--- config.mk ---
export PLATFORM = ihp-sg13g2
export DESIGN_NAME = keccak_theta
export DESIGN_NICKNAME = d
export VERILOG_FILES = /design/src/rtl/keccak_pkg.sv /design/src/rtl/theta_d_calc.sv /design/src/rtl/keccak_theta.sv
export SDC_FILE = /design/constraint.sdc
export NUM_CORES = 2
export LEC_CHECK = 0
export BUFFER_PORTS_ARGS = -buffer_cell sg13g2_buf_2
export CAP_MARGIN = 25
export CORE_UTILIZATION = 55
export DETAILED_ROUTE_END_ITERATION = 10
export GPL_TIMING_DRIVEN = 1
export PLACE_DENSITY = 0.88
export SYNTH_ARGS = -nofsm -noshare
export SYNTH_HDL_FRONTEND = slang
export SYNTH_SLANG_ARGS = --single-unit
--- constraint.sdc ---
create_clock -name clk -period 1.9 [get_ports clk]
set_clock_uncertainty 0.2 [all_clocks]
set_input_delay 0 -clock clk [delete_from_list [all_inputs] [get_ports clk]]
set_output_delay 0 -clock clk [all_outputs]
set_load 0.02 [all_outputs]
--- src/rtl/keccak_pkg.sv ---
// Shared constants, FSM state type and lane helpers for the Keccak theta blocks.
package keccak_pkg;

  localparam int NUM_LANES = 25;
  localparam int NUM_COLS  = 5;

  typedef enum logic [2:0] {
    IDLE  = 3'd0,
    RD    = 3'd1,
    DRAIN = 3'd2,
    CALC  = 3'd3,
    WB    = 3'd4,
    DONE  = 3'd5
  } state_t;

  // Column (x) coordinate of a lane index 5*y + x.
  function automatic logic [2:0] lane_x(input logic [4:0] idx);
    return 3'(idx % 5'd5);
  endfunction

  // Left rotate by one within the low w bits; bits at and above w come back zero.
  function automatic logic [63:0] rotl1(input logic [63:0] v, input int w);
    logic [63:0] r;
    r = '0;
    for (int z = 0; z < 64; z++) begin
      if (z < w) r[z] = v[(z + w - 1) % w];
    end
    return r;
  endfunction

endpackage

--- src/rtl/theta_d_calc.sv ---
// Combinational theta D term: D[x] = C[x-1] ^ rotl1(C[x+1]), indices wrapping mod 5.
module theta_d_calc
  import keccak_pkg::*;
#(
  parameter int LANE_W = 64
) (
  input  logic [NUM_COLS*LANE_W-1:0] i_c,
  output logic [NUM_COLS*LANE_W-1:0] o_d
);

  for (genvar gi = 0; gi < NUM_COLS; gi++) begin : g_col
    localparam int XM = (gi + NUM_COLS - 1) % NUM_COLS;
    localparam int XP = (gi + 1) % NUM_COLS;

    assign o_d[gi*LANE_W +: LANE_W] = i_c[XM*LANE_W +: LANE_W]
                                    ^ LANE_W'(rotl1(64'(i_c[XP*LANE_W +: LANE_W]), LANE_W));
  end

endmodule

--- src/rtl/keccak_theta.sv ---
// Column parity / in-place theta over a 25-lane state held in an external dual-port RAM.
module keccak_theta
  import keccak_pkg::*;
#(
  parameter int LANE_W = 64,
  parameter int ADDR_W = 5
) (
  input  logic                       clk,
  input  logic                       rst,
  input  logic                       start,
  input  logic                       mode,
  output logic                       finish,
  output logic                       busy,
  output logic                       mem_rd_en,
  output logic [ADDR_W-1:0]          mem_rd_addr,
  input  logic [LANE_W-1:0]          mem_rdata,
  output logic                       mem_wr_en,
  output logic [ADDR_W-1:0]          mem_wr_addr,
  output logic [LANE_W-1:0]          mem_wdata,
  output logic [NUM_COLS*LANE_W-1:0] parity
);

  state_t                     r_state;
  logic                       r_start;
  logic                       r_mode;
  logic                       r_finish;
  logic                       r_busy;
  logic                       r_rd_en;
  logic                       r_wr_en;
  logic                       r_rv;
  logic [ADDR_W-1:0]          r_rd_addr;
  logic [ADDR_W-1:0]          r_wr_addr;
  logic [ADDR_W-1:0]          r_raddr_d;
  logic [4:0]                 r_cnt;
  logic [LANE_W-1:0]          r_c [NUM_COLS];
  logic [NUM_COLS*LANE_W-1:0] r_d;

  logic                       w_accept;
  logic [2:0]                 w_rx;
  logic [2:0]                 w_wx;
  logic [NUM_COLS*LANE_W-1:0] w_c;
  logic [NUM_COLS*LANE_W-1:0] w_d;
  logic [LANE_W-1:0]          w_d_sel;

  assign w_accept = start & ~r_start & (r_state == IDLE);
  assign w_rx     = lane_x(5'(r_raddr_d));
  assign w_wx     = lane_x(5'(r_wr_addr));

  for (genvar gi = 0; gi < NUM_COLS; gi++) begin : g_pack
    assign w_c[gi*LANE_W +: LANE_W] = r_c[gi];
  end

  theta_d_calc #(.LANE_W(LANE_W)) u_theta_d_calc (
    .i_c (w_c),
    .o_d (w_d)
  );

  always_comb begin
    w_d_sel = '0;
    for (int i = 0; i < NUM_COLS; i++) begin
      if (w_wx == 3'(i)) w_d_sel = r_d[i*LANE_W +: LANE_W];
    end
  end

  // Write data is formed from the lane returning this cycle so each write lands one
  // cycle after its read; gating on the write strobe keeps it at zero otherwise.
  assign mem_wdata = r_wr_en ? (mem_rdata ^ w_d_sel) : '0;

  // Lanes of row y=0 load their column, later rows fold in, so parity holds until then.
  always_ff @(posedge clk or negedge rst) begin
    if (!rst) begin
      for (int i = 0; i < NUM_COLS; i++) r_c[i] <= '0;
    end else if (r_rv) begin
      for (int i = 0; i < NUM_COLS; i++) begin
        if (w_rx == 3'(i)) begin
          r_c[i] <= (r_raddr_d < ADDR_W'(NUM_COLS)) ? mem_rdata : (r_c[i] ^ mem_rdata);
        end
      end
    end
  end

  always_ff @(posedge clk or negedge rst) begin
    if (!rst) begin
      r_state   <= IDLE;
      r_start   <= 1'b0;
      r_mode    <= 1'b0;
      r_finish  <= 1'b0;
      r_busy    <= 1'b0;
      r_rd_en   <= 1'b0;
      r_wr_en   <= 1'b0;
      r_rv      <= 1'b0;
      r_rd_addr <= '0;
      r_wr_addr <= '0;
      r_raddr_d <= '0;
      r_cnt     <= '0;
      r_d       <= '0;
    end else begin
      r_start   <= start;
      r_finish  <= 1'b0;
      r_rv      <= r_rd_en && (r_state == RD);
      r_raddr_d <= r_rd_addr;
      case (r_state)
        IDLE: begin
          if (w_accept) begin
            r_state   <= RD;
            r_mode    <= mode;
            r_busy    <= 1'b1;
            r_rd_en   <= 1'b1;
            r_rd_addr <= '0;
            r_cnt     <= '0;
          end
        end
        RD: begin
          if (r_cnt == 5'd24) begin
            r_rd_en   <= 1'b0;
            r_rd_addr <= '0;
            r_state   <= DRAIN;
          end else begin
            r_cnt     <= r_cnt + 5'd1;
            r_rd_addr <= ADDR_W'(r_cnt + 5'd1);
          end
        end
        DRAIN: r_state <= CALC;
        CALC: begin
          r_d <= w_d;
          if (r_mode) begin
            r_state   <= WB;
            r_rd_en   <= 1'b1;
            r_rd_addr <= '0;
            r_cnt     <= '0;
          end else begin
            r_state <= DONE;
          end
        end
        WB: begin
          r_cnt     <= r_cnt + 5'd1;
          r_wr_en   <= r_rd_en;
          r_wr_addr <= r_rd_addr;
          if (r_cnt < 5'd24) begin
            r_rd_addr <= ADDR_W'(r_cnt + 5'd1);
          end else begin
            r_rd_en   <= 1'b0;
            r_rd_addr <= '0;
          end
          if (r_cnt == 5'd25) r_state <= DONE;
        end
        DONE: begin
          r_finish <= 1'b1;
          r_busy   <= 1'b0;
          r_state  <= IDLE;
        end
        default: r_state <= IDLE;
      endcase
    end
  end

  assign finish      = r_finish;
  assign busy        = r_busy;
  assign mem_rd_en   = r_rd_en;
  assign mem_rd_addr = r_rd_addr;
  assign mem_wr_en   = r_wr_en;
  assign mem_wr_addr = r_wr_addr;
  assign parity      = w_c;

endmodule

==> results.txt <==
Hold depth - 0
Clk sinks - 670
Worst-path clk slew - 0.02 ns
Area Overhead vs Synth - 15.0%
Max Freq - 416 MHz
DRC - 0
Num ports - 466
CTS Buf Count - 101
Synth cell types - 36
Number of cells on the critical path - 14
GR Overflow Total - 0
Leak pwr - 3.55 µW
Reg2reg path depth - 11
Post-Syn Instances - 4,068
Max-fanout violation count - 1
Nets - 4,777
Worst Path Buf+Inv - 7
Largest net degree at the start of global routing - 17
Slew headroom - 79.9%
Clock power frac - 21.4%
Logic gate share of total power - 31.3%
Routed vias - 33,200
DRT Wirelength - 170 mm
Power Density - 764 nW/µm²
CP delay by family, top - buffers and inverters
Failing checks - fanout limit, setup timing
Hold Worst Slack - 0.0587 ns
CP required - 1.70 ns
Synth Register Bits - 670
Sw frac - 31.9%
Later-pin clock latency in the skew report - 0.37 ns
Most common cell after layout, fill and taps aside - dfrbpq_1
First DRT Iteration DRCs - 3,091
Setup CP Type - register to primary output
YS warnings - 1
Syn Nets - 4,136
HPWL after DPL - 119 mm
Crit-path cells - and2_1, mux2_2, a221oi_1, buf_2, buf_8, buf_2, buf_8, buf_16, buf_16, nand2b_1, nand3_1, a221oi_1, mux2_1, buf_8
Routed len/inst - 35.9 µm
Mux contribution to synthesized area - 1.95%
Crit-path slowest cell - mux2_1
Register area - 32,800 µm²
Pre-Repair DR Iteration Count - 5
Worst slew pin tran - 0.504 ns
Endpoints failing setup - 64
Total track usage - 13.6%
Avg Cell Area, Syn - 17.0 µm²
Die ar. - 152,000 µm²
Vias/cell - 7.03
Tap cell count - 0
Share of layout cells above drive strength 1 - 20.4%
Synth Cell Area - 69,100 µm²
Final hold vios - 0
First-pass GRT wire length - 245 mm
Slowest stage delay, CP - 0.28 ns
Post-synthesis simple-gate area fraction - 11.0%
Period utilization - 127%
CTS tree - built
Routability congestion estimate - 0.592
I/O Buffers - 465
CP Data Arrival Time - 2.21 ns
Internal Power - 41,400 µW
Total core area - 124,000 µm²
Area fraction in compound gates after synthesis - 21.2%
Post-DRT Antenna Nets - 0
Critical path fanouts, max - 7
Most frequent CP cell - buf_8
Sequential-to-total area share from yosys stat - 47.5%
Non-Filler Instances - 4,720
CTS root buf - buf_16
Critical Path Source Type - register
Net Switching - 19,400 µW
Number of buffers on the longest clock path - 3
Status - finished with violations
Overall power - 60,700 µW
Die Wd - 389 µm
Multi-input gate area - 28,400 µm²
Slack of the critical path - -0.505 ns
# fillers - 5,447
VDD IR max - 0.0189 V
Antenna Cells - 0
Placed insts - 4,451
Max Slew Vio Count - 0
Most frequent cells in the layout - dfrbpq_1, a21oi_1, buf_2
Die Y - 389 µm
CP Capture Type - primary output
H-tree levels - 4
Number of max-cap violations - 0
Hold Path Class - register to register
XOR/XNOR share of the synthesized area - 6.87%
RSZ-0062 raised after global routing - yes
Tmin final - 2.41 ns
Register share of total power - 47.4%
Starting Density - 55.6%
Vias in the first global route - 31,400
Largest family of logic cells by synthesized area - compound AO/OA/AOI/OAI gates
Row cnt - 93
Initial antenna violation count - 0
-- timing repair --
action,4_1_cts,5_1_grt
hold endpoints to repair,352,14
pin swaps,23,62
resized for setup,58,99
hold buffers,114,7
setup buffers,16,19
setup endpoints to repair,75,177
-- through the flow --
stage	util [%]	setup TNS (ns)	cell area [µm²]	setup slack (ns)
after global routing	63.9	-36.11	79500	-0.734
after CTS	62.9	-24.43	78300	-0.506
after floorplan	-	0	69100	0.215
final	63.9	-20.99	79500	-0.505
after global placement	56.9	-2.71	70800	-0.287
after detailed placement	56.9	-6.49	70800	-0.354
-- metal layers --
metal	GRT usage, %	up-vias	routed length (µm)
Metal1	-	15300	-
Metal2	33.9	15700	83200
Metal3	20.6	2050	70800
Metal4	1.53	42	15400
Metal5	0	-	195
-- sequential cells by signal (all words and copies together) (netlist names) --
| register | count |
|---|---|
| parity | 320 |
| r_d | 320 |
| mem_rd_addr | 5 |
| mem_wr_addr | 5 |
| r_cnt | 5 |
| r_raddr_d | 5 |
| r_state | 3 |
| busy | 1 |
| finish | 1 |
| mem_rd_en | 1 |
| mem_wr_en | 1 |
| r_mode | 1 |
| r_rv | 1 |
| r_start | 1 |
-- power by group through the flow --
stage / registers (µW) / clock network, µW / logic, µW
after floorplan: 27100 / 0 / 13600
after global placement: 28600 / 0 / 16900
after detailed placement: 28700 / 0 / 17500
after CTS: 28600 / 12900 / 18100
after global routing: 29100 / 13500 / 20400
final: 28800 / 13000 / 19000
-- cells by family after synthesis --
kind of cell,Yosys count
multiplexers,74
AND/OR/NAND/NOR,911
AO/OA/AOI/OAI,1395
XOR/XNOR,327
flip-flops,670
buffers and inverters,691
-- final timing paths --
check | endpoint | slack, ns | startpoint
setup / recovery | mem_wdata[50] | -0.51 | mem_wr_addr[0]
max in group asynchronous | r_d[198] | 0.60 | rst
min in group asynchronous | parity[187] | 0.34 | rst
setup reg to reg | parity[116] | 0.01 | r_raddr_d[2]
hold / removal | r_raddr_d[2] | 0.06 | mem_rd_addr[2]
hold reg to reg | r_raddr_d[2] | 0.06 | mem_rd_addr[2]
-- worst reg2reg max path, stage delays in order (launching register included) --
cell and delay (ns):
dfrbpq_2 0.21, xnor2_1 0.17, buf_1 0.12, mux2_1 0.11, a22oi_1 0.11, o21ai_1 0.18
buf_2 0.13, buf_8 0.11, buf_8 0.11, buf_1 0.13, a21oi_2 0.08, a21oi_1 0.09
-- cells in the mapped netlist, drive strengths merged --
cell type / instances / area (µm²)
buf: 681 / 7860
dfrbpq: 670 / 32800
a21oi: 652 / 6320
nand2: 467 / 3610
o21ai: 340 / 3080
a21o: 330 / 4190
xnor2: 322 / 4670
and2: 132 / 1200
nor2: 78 / 646
nor2b: 77 / 709
mux2: 74 / 1350
nand2b: 73 / 668
nand3: 68 / 617
a221oi: 67 / 973
nor3: 10 / 90.7
inv: 8 / 45.4
a22oi: 6 / 65.1
xor2: 5 / 72.6
and3: 2 / 25.4
dlygate4sd2: 2 / 29.0
and4: 1 / 14.5
nand3b: 1 / 12.7
nand4: 1 / 10.9
or4: 1 / 16.3
-- cell type report --
type / instances / area share, %
inverters: 8 / 0.0594
multi-input cells: 2707 / 35.7
clock inverters: 1 / 0.00913
clock buffers: 113 / 6.45
repair buffers: 1221 / 16.4
flip-flops and latches: 670 / 41.3
Power figures use the tool's default switching activity.
